==> config.mk <==
export PLATFORM = ihp-sg13g2
export DESIGN_NAME = mem_arbiter
export DESIGN_NICKNAME = d
export VERILOG_FILES = /design/src/rtl/mem_arbiter.sv
export SDC_FILE = /design/constraint.sdc
export NUM_CORES = 1
export LEC_CHECK = 0
export BUFFER_PORTS_ARGS = -buffer_cell sg13g2_buf_4
export CELL_PAD_IN_SITES_DETAIL_PLACEMENT = 2
export CELL_PAD_IN_SITES_GLOBAL_PLACEMENT = 2
export CORE_MARGIN = 22
export CORE_UTILIZATION = 17
export CTS_BUF_LIST = sg13g2_buf_8
export DETAILED_ROUTE_END_ITERATION = 7
export PLACE_DENSITY = 0.95
export SYNTH_ARGS = -nofsm -noshare
export SYNTH_HDL_FRONTEND = slang
export SYNTH_SLANG_ARGS = --single-unit
==> constraint.sdc <==
create_clock -name clk -period 1.15 [get_ports clk]
set_clock_uncertainty 0.15 [all_clocks]
set_input_delay 0.0575 -clock clk [delete_from_list [all_inputs] [get_ports clk]]
set_output_delay 0.0575 -clock clk [all_outputs]
set_load 0.005 [all_outputs]
==> src/rtl/mem_arbiter.sv <==
// mem_arbiter: shares one mmu memory port between NUM_MASTERS masters.
// Each transaction walks IDLE -> BUSY -> DONE. In BUSY the granted master's
// request fields are routed combinationally to the mmu and the mmu's ready
// pulse is routed straight back. DONE is a one-cycle gap with all mmu enables
// low so the mmu sees its enable drop between transactions.
//
// Handshake: a master raises read and/or write enable and holds the request
// fields stable until it sees a one-cycle m_mem_ready pulse on its own bit.
// Write wins if both enables are set. m_data_out is only meaningful in the
// cycle m_mem_ready is high. m_error pulses with m_mem_ready when the mmu
// failed to answer within TIMEOUT_CYCLES BUSY cycles.
module mem_arbiter #(
    parameter int NUM_MASTERS    = 2,
    parameter int ADDR_WIDTH     = 32,
    parameter int DATA_WIDTH     = 32,
    parameter int PRIORITY_MODE  = 0,
    parameter int TIMEOUT_CYCLES = 0,
    localparam int GW = (NUM_MASTERS > 1) ? $clog2(NUM_MASTERS) : 1
) (
    input  logic                              clk,
    input  logic                              reset,
    input  logic [NUM_MASTERS-1:0]            m_read_enable,
    input  logic [NUM_MASTERS-1:0]            m_write_enable,
    input  logic [NUM_MASTERS-1:0]            m_signed_read,
    input  logic [2*NUM_MASTERS-1:0]          m_data_width,
    input  logic [ADDR_WIDTH*NUM_MASTERS-1:0] m_address,
    input  logic [DATA_WIDTH*NUM_MASTERS-1:0] m_data_in,
    output logic [DATA_WIDTH-1:0]             m_data_out,
    output logic [NUM_MASTERS-1:0]            m_mem_ready,
    output logic [NUM_MASTERS-1:0]            m_error,
    output logic                              s_read_enable,
    output logic                              s_write_enable,
    output logic                              s_signed_read,
    output logic [1:0]                        s_data_width,
    output logic [ADDR_WIDTH-1:0]             s_address,
    output logic [DATA_WIDTH-1:0]             s_data_in,
    input  logic [DATA_WIDTH-1:0]             s_data_out,
    input  logic                              s_mem_ready,
    output logic [GW-1:0]                     grant_id,
    output logic [1:0]                        o_state
);

    typedef enum logic [1:0] {
        ST_IDLE = 2'd0,
        ST_BUSY = 2'd1,
        ST_DONE = 2'd2
    } state_t;

    state_t                   r_state;
    state_t                   w_next_state;
    logic [GW-1:0]            r_grant;
    logic [GW-1:0]            r_last_grant;
    logic [GW-1:0]            w_winner;
    logic [GW-1:0]            w_win_hi;
    logic [GW-1:0]            w_win_lo;
    logic                     w_found_hi;
    logic                     w_found_lo;
    logic [NUM_MASTERS-1:0]   w_req;
    logic                     w_any_req;
    logic                     w_expire;

    assign w_req      = m_read_enable | m_write_enable;
    assign w_any_req  = |w_req;
    assign m_data_out = s_data_out;
    assign grant_id   = r_grant;
    assign o_state    = r_state;

    // Winner selection: fixed mode takes the lowest requester; round-robin
    // takes the first requester above last_grant, else wraps to the lowest.
    always_comb begin
        w_win_hi   = '0;
        w_win_lo   = '0;
        w_found_hi = 1'b0;
        w_found_lo = 1'b0;
        for (int i = 0; i < NUM_MASTERS; i++) begin
            if (w_req[i] && !w_found_hi && (PRIORITY_MODE == 0) && (GW'(i) > r_last_grant)) begin
                w_win_hi   = GW'(i);
                w_found_hi = 1'b1;
            end
            if (w_req[i] && !w_found_lo) begin
                w_win_lo   = GW'(i);
                w_found_lo = 1'b1;
            end
        end
        w_winner = w_found_hi ? w_win_hi : w_win_lo;
    end

    // Response timeout: counts BUSY cycles, fires on the last allowed one
    // unless the mmu answers in that same cycle.
    generate
        if (TIMEOUT_CYCLES > 0) begin : g_timeout
            localparam int CW = (TIMEOUT_CYCLES > 1) ? $clog2(TIMEOUT_CYCLES) : 1;
            localparam logic [CW-1:0] LAST_COUNT = CW'(TIMEOUT_CYCLES - 1);
            logic [CW-1:0] r_count;

            // Counter is held at zero outside BUSY, so it starts from zero on entry.
            always_ff @(posedge clk or posedge reset) begin
                if (reset) begin
                    r_count <= '0;
                end else if (r_state != ST_BUSY) begin
                    r_count <= '0;
                end else begin
                    r_count <= r_count + CW'(1);
                end
            end

            assign w_expire = (r_state == ST_BUSY) && (r_count == LAST_COUNT) && !s_mem_ready;
        end else begin : g_no_timeout
            assign w_expire = 1'b0;
        end
    endgenerate

    // State register plus grant bookkeeping, updated when a grant is taken.
    always_ff @(posedge clk or posedge reset) begin
        if (reset) begin
            r_state      <= ST_IDLE;
            r_grant      <= '0;
            r_last_grant <= GW'(NUM_MASTERS - 1);
        end else begin
            r_state <= w_next_state;
            if (r_state == ST_IDLE && w_any_req) begin
                r_grant      <= w_winner;
                r_last_grant <= w_winner;
            end
        end
    end

    // Next-state logic.
    always_comb begin
        w_next_state = r_state;
        case (r_state)
            ST_IDLE: if (w_any_req) w_next_state = ST_BUSY;
            ST_BUSY: if (s_mem_ready || w_expire) w_next_state = ST_DONE;
            ST_DONE: w_next_state = ST_IDLE;
            default: w_next_state = ST_IDLE;
        endcase
    end

    // Datapath mux: route the granted master to the mmu while BUSY and
    // return the completion/error pulse to that master only.
    always_comb begin
        s_read_enable  = 1'b0;
        s_write_enable = 1'b0;
        s_signed_read  = 1'b0;
        s_data_width   = 2'b00;
        s_address      = '0;
        s_data_in      = '0;
        m_mem_ready    = '0;
        m_error        = '0;
        if (r_state == ST_BUSY) begin
            for (int i = 0; i < NUM_MASTERS; i++) begin
                if (r_grant == GW'(i)) begin
                    s_write_enable = m_write_enable[i];
                    s_read_enable  = m_read_enable[i] & ~m_write_enable[i];
                    s_signed_read  = m_signed_read[i];
                    s_data_width   = m_data_width[i*2 +: 2];
                    s_address      = m_address[i*ADDR_WIDTH +: ADDR_WIDTH];
                    s_data_in      = m_data_in[i*DATA_WIDTH +: DATA_WIDTH];
                    m_mem_ready[i] = s_mem_ready | w_expire;
                    m_error[i]     = w_expire;
                end
            end
        end
    end

endmodule

==> ihp-sg13g2_excerpts/config.mk <==
# Some lines of ihp-sg13g2/config.mk
# The design's config.mk overrides what is set with ?=.
export DONT_USE_CELLS += \
sg13g2_lgcp_1 \
sg13g2_sighold \
sg13g2_slgcp_1 \
sg13g2_dfrbp_2
export IO_PLACER_V ?= Metal2
export IO_PLACER_H ?= Metal3
export MIN_ROUTING_LAYER    ?= Metal2
export MAX_ROUTING_LAYER    ?= Metal5
==> ihp-sg13g2_excerpts/tech.lef <==
# Some lines of ihp-sg13g2/lef/sg13g2_tech.lef
LAYER Metal1
  TYPE ROUTING ;
  DIRECTION HORIZONTAL ;
  PITCH 0.42 ;
  WIDTH 0.16 ;
END Metal1
LAYER Metal2
  TYPE ROUTING ;
  DIRECTION VERTICAL ;
  PITCH 0.48 ;
  WIDTH 0.20 ;
END Metal2
LAYER Metal3
  TYPE ROUTING ;
  DIRECTION HORIZONTAL ;
  PITCH 0.42 ;
  WIDTH 0.20 ;
END Metal3
LAYER Metal4
  TYPE ROUTING ;
  DIRECTION VERTICAL ;
  PITCH 0.48 ;
  WIDTH 0.20 ;
END Metal4
LAYER Metal5
  TYPE ROUTING ;
  DIRECTION HORIZONTAL ;
  PITCH 0.42 ;
  WIDTH 0.20 ;
END Metal5
# Some lines of ihp-sg13g2/lef/sg13g2_stdcell.lef
SITE CoreSite
  CLASS CORE ;
  SIZE 0.48 BY 3.78 ;
END CoreSite
==> ihp-sg13g2_excerpts/setRC.tcl <==
# Some lines of ihp-sg13g2/setRC.tcl
# kohm/um and pF/um, for estimates until the routed wires are extracted.
set_layer_rc -layer Metal2 -resistance 2.53519E-03 -capacitance 1.69121E-04
set_layer_rc -layer Metal3 -resistance 1.54329E-03 -capacitance 1.82832E-04
set_layer_rc -layer Metal4 -resistance 6.31424E-04 -capacitance 1.66454E-04
set_layer_rc -layer Metal5 -resistance 6.84051E-04 -capacitance 8.57431E-05
set_wire_rc -signal -resistance 2.07259E-03 -capacitance 1.73072E-04
set_wire_rc -clock -resistance 2.48603E-03 -capacitance 1.44812E-04
==> ihp-sg13g2_excerpts/cells.lib <==
/* An excerpt, not the whole library; the values are those that the flow read. Cells: for some kinds
   of gate, the type with the most total area after synthesis (run 1). It also covers part of the
   worst setup path after synthesis (run 1). Some of that path's arcs have their delay table, in
   full. Everything else is left out. */
/* ihp-sg13g2/lib/sg13g2_stdcell_typ_1p20V_25C.lib */
library (sg13g2_stdcell_typ_1p20V_25C) {
  delay_model : table_lookup;
  capacitive_load_unit (1,pf);
  leakage_power_unit : "1pW";
  time_unit : "1ns";
  voltage_unit : "1V";
  input_threshold_pct_fall : 50;
  input_threshold_pct_rise : 50;
  nom_temperature : 25;
  nom_voltage : 1.2;
  output_threshold_pct_fall : 50;
  output_threshold_pct_rise : 50;
  slew_lower_threshold_pct_fall : 20;
  slew_lower_threshold_pct_rise : 20;
  slew_upper_threshold_pct_fall : 80;
  slew_upper_threshold_pct_rise : 80;
  operating_conditions (sg13g2_stdcell_typ_1p20V_25C) {
    process : 1;
    temperature : 25;
    voltage : 1.2;
  }
  lu_table_template (TIMING_DELAY_7x7ds1) {
    variable_1 : input_net_transition;
    variable_2 : total_output_net_capacitance;
  }
  cell (sg13g2_a21oi_2) {
    area : 14.5152;
    cell_leakage_power : 228.946;
    pin (Y) {
      direction : "output";
      function : "!((A1*A2)+B1)";
    }
    pin (A1) {
      direction : "input";
      capacitance : 0.00581304;
    }
    pin (A2) {
      direction : "input";
      capacitance : 0.00608028;
    }
    pin (B1) {
      direction : "input";
      capacitance : 0.00564011;
    }
  }
  cell (sg13g2_buf_16) {
    area : 45.36;
    cell_leakage_power : 1385.39;
    pin (X) {
      direction : "output";
      function : "A";
      timing () {
        related_pin : "A";
        timing_sense : positive_unate;
        timing_type : combinational;
        cell_fall (TIMING_DELAY_7x7ds1) {
          index_1 ("0.0186, 0.0966, 0.174, 0.3294, 0.6408, 1.263, 2.5074");
          index_2 ("0.001, 0.3744, 0.624, 1.0368, 1.728, 2.88, 4.8");
          values ( \
            "0.0631229, 0.12956, 0.165312, 0.223308, 0.320019, 0.480939, 0.749005", \
            "0.100157, 0.167888, 0.203552, 0.261638, 0.358405, 0.519348, 0.78702", \
            "0.124746, 0.194519, 0.230303, 0.288416, 0.385101, 0.546034, 0.813954", \
            "0.160312, 0.234926, 0.270804, 0.328902, 0.425571, 0.586231, 0.854067", \
            "0.208986, 0.292811, 0.329244, 0.386726, 0.482565, 0.643289, 0.910704", \
            "0.26891, 0.367907, 0.406347, 0.464199, 0.560185, 0.719694, 0.985989", \
            "0.346639, 0.465055, 0.50836, 0.569306, 0.66554, 0.826143, 1.0922" \
          );
        }
      }
    }
    pin (A) {
      direction : "input";
      capacitance : 0.0170499;
    }
  }
  cell (sg13g2_dfrbpq_1) {
    area : 48.9888;
    pin (Q) {
      direction : "output";
      function : "IQ";
      timing () {
        related_pin : "CLK";
        timing_sense : non_unate;
        timing_type : rising_edge;
        cell_fall (TIMING_DELAY_7x7ds1) {
          index_1 ("0.0186, 0.0966, 0.174, 0.3294, 0.6408, 1.263, 2.5074");
          index_2 ("0.001, 0.0234, 0.039, 0.0648, 0.108, 0.18, 0.3");
          values ( \
            "0.154285, 0.209118, 0.243731, 0.300859, 0.396453, 0.555453, 0.820278", \
            "0.191894, 0.246853, 0.281603, 0.338701, 0.434144, 0.593605, 0.857955", \
            "0.217177, 0.272107, 0.306819, 0.363899, 0.459339, 0.618299, 0.883161", \
            "0.253708, 0.308658, 0.343414, 0.400468, 0.495945, 0.654813, 0.919667", \
            "0.304544, 0.359502, 0.394272, 0.451322, 0.546755, 0.705678, 0.97054", \
            "0.373717, 0.428682, 0.463415, 0.520528, 0.615938, 0.774976, 1.03977", \
            "0.460282, 0.51517, 0.549932, 0.607023, 0.702482, 0.861511, 1.12629" \
          );
        }
      }
    }
    pin (CLK) {
      direction : "input";
      capacitance : 0.00276968;
    }
    pin (D) {
      direction : "input";
      capacitance : 0.00141962;
    }
    pin (RESET_B) {
      direction : "input";
      capacitance : 0.00508666;
    }
    ff (IQ,IQN) {
      clear : "RESET_B'";
      clocked_on : "CLK";
      next_state : "D";
    }
  }
  cell (sg13g2_nand2_1) {
    area : 7.2576;
    cell_leakage_power : 81.2456;
    pin (Y) {
      direction : "output";
      function : "!(A*B)";
    }
    pin (A) {
      direction : "input";
      capacitance : 0.00288593;
    }
    pin (B) {
      direction : "input";
      capacitance : 0.00297812;
    }
  }
  cell (sg13g2_nand2b_2) {
    area : 14.5152;
    pin (Y) {
      direction : "output";
      function : "!(!A_N*B)";
      timing () {
        related_pin : "A_N";
        timing_sense : positive_unate;
        timing_type : combinational;
        cell_fall (TIMING_DELAY_7x7ds1) {
          index_1 ("0.0186, 0.0966, 0.174, 0.3294, 0.6408, 1.263, 2.5074");
          index_2 ("0.001, 0.0468, 0.078, 0.1296, 0.216, 0.36, 0.6");
          values ( \
            "0.0842136, 0.188233, 0.254974, 0.364938, 0.548765, 0.855287, 1.36588", \
            "0.122387, 0.226631, 0.293458, 0.40356, 0.587554, 0.894106, 1.40512", \
            "0.148539, 0.254066, 0.320917, 0.431082, 0.615266, 0.92166, 1.43262", \
            "0.18721, 0.295218, 0.362141, 0.472347, 0.656424, 0.963047, 1.47398", \
            "0.240283, 0.354225, 0.421262, 0.53126, 0.715459, 1.02227, 1.53309", \
            "0.305728, 0.43165, 0.497936, 0.608675, 0.79228, 1.09934, 1.60973", \
            "0.386684, 0.53154, 0.601177, 0.71073, 0.894434, 1.20021, 1.71059" \
          );
        }
      }
    }
    pin (A_N) {
      direction : "input";
      capacitance : 0.00219968;
    }
    pin (B) {
      direction : "input";
      capacitance : 0.00561566;
    }
  }
}
# Cells and area after synthesis (run 1), for the excerpt's cell types
# synth_cell_usage
cell	n	area_um2
a21oi_2	69	1001.5
nand2_1	136	987.0
buf_16	8	362.9
dfrbpq_1	4	196.0
nand2b_2	1	14.5
other types (17)	69	703.9
total	287	3265.9

# Cell delays on the worst setup path before layout (run 1)
# Ideal clock, no wire load.
# synth_launch
kind	register to register
launch_clk_at_ns	0.0000
# synth_path_arcs
cell	pins	edge_in_out	input_slew_ns	load_cap_pF	arc_delay_ns
dfrbpq_1	CLK->Q	rise->fall	0.0000	0.0133	0.1754
nand2b_2	A_N->Y	fall->fall	0.0498	0.0168	0.1353
buf_16	A->X	fall->fall	0.0717	0.1230	0.1103
buf_16	A->X	fall->fall	0.0401	0.0549	0.0830
nor2_2	B->Y	fall->rise	0.0269	0.0014	0.0345
# synth_capture
arrival_ns	0.5385
required_time_ns	0.8824
slack_ns	0.3439

==> flow_summary.json, run 1 <==
{
  "cp-start-kind": "flip-flop",
  "track_usage_pct": 7.66,
  "ioPinCount": 281,
  "clk-insertion-delay-late_ps": 120,
  "netlist_area_um2": 3270,
  "area_growth_pct": 105,
  "synth_sequential_area_ratio_pct": 6.00,
  "hold_path_class": "in -> reg",
  "post_layout_nonfiller_instances": 525,
  "fin_ws_ps": 29.0,
  "number_of_violations_reported_at_the_end_of_detailed_routing_iteration_0": 95,
  "metal4_length_um": 158,
  "largest_net_degree_at_the_start_of_global_routing": 9,
  "placer_congestion": 0.630,
  "placedCellCount": 489,
  "globalRouteOverflowTotal": 0,
  "post_route_cells_drive_above_1_share_pct": 62.7,
  "total_clock_buffers_created_by_cts": 3,
  "post_drt_via_cell_ratio": 4.93,
  "final_core_density_pct": 35.6,
  "netSwitchingPower_mw": 1.71,
  "cts_tree": "done",
  "post_synth_inst_count": 287,
  "path_class": "reg -> out",
  "combinational_power_share_pct": 86.6,
  "cp.required_ps": 940,
  "p_int_mw": 2.22,
  "num-fill-cells": 1333,
  "clock_tree.buffer_depth": 2,
  "postRouteAntennaNets": 0,
  "final-setup-viol-count": 0,
  "critPathMaxFanout": 8,
  "grt_first_pass_wirelength_mm": 27.5,
  "mean_instance_size_in_the_synthesized_netlist_um2": 11.4,
  "io_buffer_count": 214,
  "max-slew-margin-rel_pct": 93.9,
  "final_count_of_hold_timing_violations": 0,
  "number_of_antenna_violations_at_the_first_check_in_global_routing": 0,
  "totalWireLength_mm": 19.8,
  "status": "finished, final reports clean",
  "fin_worst_hold_slack_ps": 28.4,
  "timing.fmax_mhz": 892,
  "synth.distinct_cells": 22,
  "first_pass_iters": 4,
  "power.ir.vdd_worst_uv": 18900,
  "report.final.slew_viol_count": 0,
  "dp_slack_ps": -14.1,
  "ctsRootBufferMaster": "sg13g2_buf_8",
  "cts_post_setup_buffers_inserted": 0,
  "timing.critical_path.to_type": "output pin",
  "detailroute.wirelength.metal3_mm": 8.06,
  "max_slew.worst_pin.slew_ps": 154,
  "finalSetupTns_ps": 0,
  "yosys_warnings": 1,
  "clock-sinks": 4,
  "slowest_stage": "sg13g2_dfrbpq_2",
  "route.detailed.drc": 0,
  "finalCritPeriodShare_pct": 97.5,
  "critical-path-top-cell-by-count": "sg13g2_buf_8",
  "crit_path_cell_trace": "buf_8, buf_8, buf_1, nand2_1, a21oi_2, buf_4",
  "place_hpwl_mm": 16.0,
  "pwr_density_cell_nw_per_um2": 586,
  "floorplan_row_count": 36,
  "cellLeakagePower_nw": 821,
  "critical_path.max_stage_delay_ps": 200,
  "htreeDepth": 1,
  "core_region_area_um2": 18800,
  "timing.max_cap.violations": 0,
  "ant_diodes": 0,
  "rsz_0062_raised_after_global_routing": "true",
  "initial_utilization_pct": 17.4,
  "cp_data_arrival_time_ps": 910,
  "die_area_um2": 33300,
  "fp.dieH_um": 183,
  "drt-metal2-wl_mm": 11.6,
  "fin_crit_ps": 1120,
  "fin_nets": 700,
  "ys_ff_latch": 4,
  "fanout_violations": 0,
  "floorplan.tapcells": 0,
  "p_sw_share_pct": 43.5,
  "worst_setup_hold_path_clk_slew_ps": 20,
  "synth_ff_type": "sg13g2_dfrbpq_1",
  "share_seq_of_total_power_pct": 7.2,
  "routedWlPerCell_um": 37.7,
  "grt_pass1_vias": 2967,
  "share_clk_of_total_power_pct": 6.2,
  "detailroute.via_count": 2589,
  "die_width_um": 183
}
## layer usage
layer	vias up	global-route usage [%]	share of wire (%)
Metal5	-	0	0
Metal4	0	0	0.80
Metal3	22	11.2	41
Metal2	1206	20.6	58
Metal1	1361	-	-
## flip-flops by register name, summed over array words and instances, names as in the netlist
signal and count:
o_state 2, grant_id 1, r_last_grant 1
## critical path, delay by kind of cell (launching register included)
| family | cells | cell delay, ps |
|---|---|---|
| compound gates | 1 | 90 |
| buf+inv | 4 | 400 |
| flops | 1 | 200 |
| simple gates | 1 | 110 |
## cells in the mapped netlist, types with 2 or more instances
master           instances  area [µm²]
sg13g2_buf_8             8         189
sg13g2_mux2_1            2        36.3
sg13g2_inv_1             3        16.3
sg13g2_nor2_1            3        21.8
sg13g2_nand2_1         136         987
sg13g2_dfrbpq_1          4         196
sg13g2_nor3_1            2        18.1
sg13g2_a21oi_2          69        1000
sg13g2_o21ai_1           2        18.1
sg13g2_buf_16            8         363
sg13g2_buf_2             6        54.4
sg13g2_buf_1            34         247
## path summary, 6_finish.rpt
| kind | start | to | slack, ps | depth (start not counted) |
|---|---|---|---|---|
| setup / recovery | grant_id$_DFFE_PP0P_ | s_address[6] | 30 | 6 |
| hold / removal | m_read_enable[1] | grant_id$_DFFE_PP0P_ | 30 | 3 |
| hold reg to reg | o_state[1]$_DFFE_PP0P_ | o_state[0]$_DFFE_PP0P_ | 110 | 1 |
| setup reg to reg | o_state[1]$_DFFE_PP0P_ | o_state[1]$_DFFE_PP0P_ | 320 | 4 |
| max in group asynchronous | reset | grant_id$_DFFE_PP0P_ | 760 | 2 |
| min in group asynchronous | reset | o_state[0]$_DFFE_PP0P_ | 70 | 2 |
## power groups by stage
stage                     clock (mW)  sequential [mW]  combinational (mW)
after floorplan                    0            0.269                1.84
after global placement             0            0.274                3.03
after detailed placement           0            0.279                3.18
after CTS                      0.246            0.280                3.34
after global routing           0.256            0.286                3.69
final                          0.243            0.283                3.40
## cells by family after synthesis
family,synth area share [%]
other,0.222
buffers and inverters,27.6
AND/OR/NAND/NOR,33.5
AO/OA/AOI/OAI,31.6
flip-flops,6.00
multiplexers,1.11
## cell type report
| class | count | area, µm² | share of cell area [%] |
|---|---|---|---|
| repair buffers | 291 | 4200 | 62.6 |
| multi-input cells | 221 | 2180 | 32.6 |
| flip-flops and latches | 4 | 201 | 3.00 |
| clock buffers | 3 | 70.8 | 1.06 |
| inverters | 4 | 34.5 | 0.514 |
| tie cells | 2 | 14.5 | 0.217 |
## layout by cell type (no fill, tap or decap), types with 3 or more instances in the layout
cell type / count
sg13g2_buf_4: 220
sg13g2_nand2_1: 130
sg13g2_a21oi_2: 69
sg13g2_dlygate4sd3_1: 33
sg13g2_buf_2: 15
sg13g2_buf_8: 13
sg13g2_buf_1: 13
sg13g2_nand2_2: 6
sg13g2_nor2_1: 3
sg13g2_inv_1: 3
sg13g2_dfrbpq_2: 3
## timing repair
| action | in CTS | in global routing |
|---|---|---|
| cloned | 0 | 0 |
| resized for setup | 17 | 20 |
| pin swaps | 0 | 0 |
| hold buffers | 33 | 0 |
| hold endpoints to repair | 33 | 0 |
| endpoints found under the setup margin | 47 | 47 |
## per-stage QoR
| step | total power, mW | cell area, µm² |
|---|---|---|
| after floorplan | 2.11 | 3270 |
| final | 3.93 | 6700 |
| after CTS | 3.87 | 6610 |
| after global routing | 4.24 | 6700 |
| after global placement | 3.30 | 5930 |
| after detailed placement | 3.46 | 5950 |
Power figures use the tool's default switching activity.
==> inputs of run 2 (changes only) <==
HOLD_SLACK_MARGIN = 0.05   (was not set)
PLACE_DENSITY = 0.91   (was 0.95)
==> run 2 against run 1 <==
Total power is essentially flat. Clock power about the same. Non-clock buffer count grew 1. Sequential share of layout area is 0.10 points lower. Worst hold slack improved by 43 ps. Sequential power shrank 4%. Critical path depth down 1. First-iteration DRC count stayed put. Cell count is 0.19% higher. Core utilization grew 0.28 points. Largest power group unchanged.
==> flow_summary.json, run 2 (synthesis results as in run 1) <==
{
  "power.ir.vdd_worst_uv": 11400,
  "fin_crit_ps": 1110,
  "final-setup-viol-count": 0,
  "pwr_density_cell_nw_per_um2": 581,
  "layout_commonest_cell": "sg13g2_buf_4",
  "fin_ws_ps": 39.2,
  "post_layout_nonfiller_instances": 526,
  "total_clock_buffers_created_by_cts": 3,
  "rr_endpoint": "o_state[1]$_DFFE_PP0P_",
  "finalCritPeriodShare_pct": 96.6,
  "final_count_of_hold_timing_violations": 0,
  "floorplan_row_count": 36,
  "placedCellCount": 484,
  "clock_tree.buffer_depth": 2,
  "track_usage_pct": 7.52,
  "clock-sinks": 4,
  "cp_data_arrival_time_ps": 900,
  "area_growth_pct": 107,
  "cp.required_ps": 940,
  "clk-insertion-delay-late_ps": 120,
  "first_pass_iters": 4,
  "placer_congestion": 0.611,
  "ioPinCount": 281,
  "dp_slack_ps": 65.3,
  "core_region_area_um2": 18800,
  "io_buffer_count": 214,
  "hold_path_class": "in -> async",
  "totalWireLength_mm": 19.3,
  "grt_pass1_vias": 2916,
  "floorplan.tapcells": 0,
  "ff2ff_path_depth": 4,
  "timing.critical_path.to_type": "output pin",
  "postRouteAntennaNets": 0,
  "largest_net_degree_at_the_start_of_global_routing": 9,
  "rsz_0062_raised_after_global_routing": "true",
  "fin_nets": 701,
  "cp-start-kind": "flip-flop",
  "globalRouteOverflowTotal": 0,
  "report.final.slew_viol_count": 0,
  "number_of_flip_flops_under_the_largest_register_name": 2,
  "die_area_um2": 33300,
  "crit_path_cell_trace": "nand2b_2, buf_4, buf_4, a21oi_2, buf_4",
  "most-common-layout-cells": "227 x sg13g2_buf_4, 127 x sg13g2_nand2_1, 69 x sg13g2_a21oi_2, 35 x sg13g2_dlygate4sd3_1, 13 x sg13g2_buf_1",
  "routedWlPerCell_um": 36.8,
  "reg2reg_from": "o_state[1]$_DFFE_PP0P_",
  "max_slew.worst_pin.slew_ps": 173,
  "htreeDepth": 1,
  "timing.fmax_mhz": 900,
  "ant_diodes": 0,
  "cts_tree": "done",
  "grt_first_pass_wirelength_mm": 27.0,
  "place_hpwl_mm": 15.5,
  "ctsRootBufferMaster": "sg13g2_buf_8",
  "route.detailed.drc": 0,
  "cellLeakagePower_nw": 823,
  "post_route_cells_drive_above_1_share_pct": 62.4,
  "critical_path.max_stage_delay_ps": 190,
  "path_class": "reg -> out",
  "fin_worst_hold_slack_ps": 71.3,
  "critical-path-top-cell-by-count": "sg13g2_buf_4",
  "number_of_antenna_violations_at_the_first_check_in_global_routing": 0,
  "critPathMaxFanout": 8,
  "die_width_um": 183,
  "status": "finished, final reports clean",
  "num-fill-cells": 1325,
  "slowest_stage": "sg13g2_dfrbpq_1",
  "fp.dieH_um": 183,
  "timing.max_cap.violations": 0,
  "number_of_violations_reported_at_the_end_of_detailed_routing_iteration_0": 95,
  "detailroute.via_count": 2572,
  "max-slew-margin-rel_pct": 93.1,
  "fanout_violations": 0,
  "worst_setup_hold_path_clk_slew_ps": 20,
  "reg_to_reg_slack_setup_ps": 270,
  "initial_utilization_pct": 17.4,
  "post_drt_via_cell_ratio": 4.89
}
## run 2: cell count changes in the layout (fill, tap and decap cells not counted)
cell,change
sg13g2_buf_8,-1
sg13g2_dfrbpq_2,-3
sg13g2_nand2_1,-3
sg13g2_dfrbpq_1,+3
sg13g2_buf_4,+7
sg13g2_nand2_2,+3
sg13g2_dlygate4sd3_1,+2
sg13g2_buf_2,-7
## run 2: cell type report
class	instances	area (µm²)	share of cell area (%)
repair buffers	292	4250	62.9
multi-input cells	221	2190	32.5
flip-flops and latches	4	196	2.90
clock buffers	3	70.8	1.05
inverters	4	34.5	0.510
tie cells	2	14.5	0.215
## run 2: worst max-delay path by stage
stage | to | cells past startpoint | start | slack, ps
final | s_address[5] | 5 | o_state[1]$_DFFE_PP0P_ | 40
after global routing | s_address[5] | 5 | o_state[1]$_DFFE_PP0P_ | -9
after CTS | s_data_in[17] | 5 | o_state[1]$_DFFE_PP0P_ | 5
after detailed placement | s_address[16] | 5 | o_state[1]$_DFFE_PP0P_ | 70
after global placement | s_data_in[15] | 5 | o_state[1]$_DFFE_PP0P_ | 130
after floorplan | o_state[1]$_DFFE_PP0P_ | 4 | o_state[1]$_DFFE_PP0P_ | 340
## run 2: per-layer routing
layer | global-route usage, % | share of wire, % | vias to the layer above | wire (µm)
Metal4 | 0.0812 | 0.68 | 0 | 131
Metal2 | 21.1 | 61 | 1187 | 11800
Metal1 | - | - | 1365 | -
Metal5 | 0 | 0 | - | 0
Metal3 | 10.2 | 38 | 20 | 7380
## run 2: critical path: cells and delay by family (launching register included)
kind            cells  cell delay [ps]
simple gates        1              160
compound gates      1               80
buf+inv             3              360
flops               1              190
## run 2: through the flow
step | TNS [ps] | utilization, % | instance area [µm²] | power [mW]
after floorplan | 0 | - | 3270 | 2.11
after global placement | 0 | 31.7 | 5960 | 3.35
after detailed placement | 0 | 31.7 | 5960 | 3.46
after CTS | 0 | 35.3 | 6640 | 3.83
after global routing | -15.0 | 35.9 | 6760 | 4.24
final | 0 | 35.9 | 6760 | 3.93
## run 2: where the power goes
group	switching [mW]	internal, mW
registers	0.0251	0.248
logic	1.61	1.80
clock network	0.0522	0.191
## run 2: timing repair
item | CTS | global route
resized for setup | 6 | 23
hold buffers | 35 | 0
setup buffers | 2 | 2
endpoints found under the hold margin | 35 | 0
gates cloned | 0 | 0
endpoints found under the setup margin | 42 | 41
==> inputs of run 3 (changes only) <==
ABC_AREA = 1   (was not set)
CORE_UTILIZATION = 12   (was 17)
PLACE_DENSITY = 0.81   (was 0.91)
clock period = 1.2 ns   (was 1.15 ns; I/O delays follow)
==> run 3 against run 2 <==
Synthesized cell count grew 0.70%. Worst hold slack lost 4.4 ps. Routed wire length shrank 3.1%. Critical path depth is the same. Final area shrank 8.6%. Sequential share of layout area grew 0.30 points. Cell count grew 0.38%. Area after synthesis shrank 17%. Register-to-register slack gained 120 ps. Flip-flop and latch count is the same. Sequential power grew 14%. Largest power group unchanged. Highest routed layer unchanged.
==> flow_summary.json, run 3 <==
{
  "drt-metal2-wl_mm": 10.5,
  "clk-insertion-delay-late_ps": 120,
  "timing.critical_path.to_type": "output pin",
  "status": "finished, final reports clean",
  "largest_net_degree_at_the_start_of_global_routing": 9,
  "layout_commonest_cell": "sg13g2_buf_4",
  "grt_pass1_vias": 2999,
  "die_width_um": 194,
  "floorplan.tapcells": 0,
  "crit_path_cell_trace": "nand2b_2, buf_8, buf_1, a21oi_1, buf_4",
  "timing.fmax_mhz": 890,
  "postRouteAntennaNets": 0,
  "fin_crit_ps": 1120,
  "number_of_flip_flops_under_the_largest_register_name": 2,
  "max_slew.worst_pin.slew_ps": 168,
  "mean_instance_size_in_the_synthesized_netlist_um2": 9.37,
  "synth_ff_type": "sg13g2_dfrbpq_1",
  "floorplan_row_count": 39,
  "clock_tree.buffer_depth": 2,
  "final_core_density_pct": 28.0,
  "synth.distinct_cells": 21,
  "timing.max_cap.violations": 0,
  "htreeDepth": 1,
  "die_area_um2": 37700,
  "cp-start-kind": "flip-flop",
  "reg_to_reg_slack_setup_ps": 390,
  "synth.most_common_cell": "sg13g2_nand2_1",
  "area_growth_pct": 128,
  "fanout_violations": 0,
  "synth_top_cells_by_count": "139 x sg13g2_nand2_1, 68 x sg13g2_a21oi_1, 34 x sg13g2_buf_1",
  "max-slew-margin-rel_pct": 93.3,
  "dp_slack_ps": 74.4,
  "globalRouteOverflowTotal": 0,
  "ant_diodes": 0,
  "post_route_cells_drive_above_1_share_pct": 46.8,
  "number_of_antenna_violations_at_the_first_check_in_global_routing": 0,
  "fp.dieH_um": 194,
  "path_class": "reg -> out",
  "power.total_mw": 4.04,
  "core_region_area_um2": 22100,
  "final_count_of_hold_timing_violations": 0,
  "cts_tree": "done",
  "critPathMaxFanout": 8,
  "track_usage_pct": 6.24,
  "synth_top_area_share_pct": 37.3,
  "yosys_warnings": 1,
  "metal4_length_um": 52,
  "worst_setup_hold_path_clk_slew_ps": 20,
  "total_clock_buffers_created_by_cts": 3,
  "final-setup-viol-count": 0,
  "place_hpwl_mm": 15.1,
  "cp_data_arrival_time_ps": 910,
  "post_synth_inst_count": 289,
  "first_pass_iters": 4,
  "synth_top_cells_by_area": "sg13g2_nand2_1 37%, sg13g2_a21oi_1 23%, sg13g2_buf_8 9.6%",
  "cp.required_ps": 990,
  "route.detailed.drc": 0,
  "rr_endpoint": "o_state[0]$_DFFE_PP0P_",
  "clock-sinks": 4,
  "netlist_area_um2": 2710,
  "routedWlPerCell_um": 35.5,
  "slowest_stage": "sg13g2_dfrbpq_1",
  "synth_top_area_cell": "sg13g2_nand2_1",
  "critical_path.max_stage_delay_ps": 180,
  "ioPinCount": 281,
  "placer_congestion": 0.605,
  "num-fill-cells": 1633,
  "power.ir.vdd_worst_uv": 9820,
  "io_buffer_count": 214,
  "hold_path_class": "in -> async",
  "most-common-layout-cells": "217 x sg13g2_buf_4, 139 x sg13g2_nand2_1, 68 x sg13g2_a21oi_1, 33 x sg13g2_dlygate4sd3_1, 23 x sg13g2_buf_1",
  "grt_first_pass_wirelength_mm": 25.6,
  "detailroute.wirelength.metal3_mm": 8.15,
  "report.final.slew_viol_count": 0,
  "post_drt_via_cell_ratio": 4.95,
  "ctsRootBufferMaster": "sg13g2_buf_8",
  "reg2reg_from": "o_state[1]$_DFFE_PP0P_",
  "number_of_violations_reported_at_the_end_of_detailed_routing_iteration_0": 89,
  "initial_utilization_pct": 12.3,
  "synth_sequential_area_ratio_pct": 7.24,
  "detailroute.via_count": 2616,
  "ys_ff_latch": 4,
  "fin_ws_ps": 76.8,
  "rsz_0062_raised_after_global_routing": "false",
  "totalWireLength_mm": 18.7,
  "pwr_density_cell_nw_per_um2": 655,
  "cellLeakagePower_nw": 1040,
  "finalCritPeriodShare_pct": 93.6,
  "ff2ff_path_depth": 3,
  "fin_nets": 703
}
[run 3: layer usage]
layer   track usage (%)  part of all wire (%)  vias up
Metal1                -                     -     1364
Metal2             16.2                    56     1242
Metal3             9.51                    43       10
Metal4           0.0724                  0.28        0
Metal5                0                     0        -
[run 3: where the power goes]
part           internal, mW  switching (mW)  total [mW]
Sequential            0.268          0.0434       0.312
Combinational          1.83            1.67        3.50
Clock                 0.183          0.0468       0.230
[run 3: metrics by stage]
| step | hold slack, ps | cell area (µm²) | setup TNS [ps] | std cells |
|---|---|---|---|---|
| finish | 66.9 | 6170 | 0 | 528 |
| floorplan | -8.27 | 2710 | 0 | 290 |
| CTS | 69.7 | 6160 | -4.42 | 527 |
| global route | 87.3 | 6170 | 0 | 528 |
| global placement | -30.0 | 5540 | 0 | 491 |
| detailed placement | -30.0 | 5540 | 0 | 491 |
[run 3: how the worst max path moves through the flow]
stage | from | end | depth (start not counted)
global placement | grant_id$_DFFE_PP0P_ | s_data_in[17] | 5
finish | o_state[1]$_DFFE_PP0P_ | s_data_in[20] | 5
detailed placement | o_state[1]$_DFFE_PP0P_ | s_data_in[29] | 5
CTS | o_state[1]$_DFFE_PP0P_ | s_data_in[29] | 5
floorplan | o_state[1]$_DFFE_PP0P_ | o_state[1]$_DFFE_PP0P_ | 4
global route | o_state[1]$_DFFE_PP0P_ | s_data_in[29] | 5
[run 3: worst max-delay path, delay by kind of cell, from the launching register on]
family / cells / cell delay, ps
buffers and inverters: 3 / 360
AO/OA/AOI/OAI: 1 / 120
AND/OR/NAND/NOR: 1 / 140
flip-flops: 1 / 180
[run 3: logic make-up (layout without fill, tap and decap cells)]
kind of cell | count (synthesis) | count (layout) | synth area share [%]
and+or+nand+nor | 153 | 153 | 42.3
DFF | 4 | 4 | 7.24
AOI/OAI and AO/OA | 70 | 70 | 23.7
other | 1 | 2 | 0.268
buffers and inverters | 61 | 299 | 26.5
[run 3: layout make-up]
type | count | area [µm²] | area share (%)
repair buffers | 292 | 4070 | 65.9
multi-input cells | 223 | 1790 | 28.9
flip-flops and latches | 4 | 198 | 3.20
clock buffers | 3 | 70.8 | 1.15
inverters | 4 | 34.5 | 0.558
tie cells | 2 | 14.5 | 0.235
[run 3: what timing repair did]
action,in CTS,in global routing
hold buffers,33,0
gates resized for setup,4,5
endpoints found under the setup margin,21,43
cloned,0,0
endpoints found under the hold margin,34,0
setup buffers,0,1
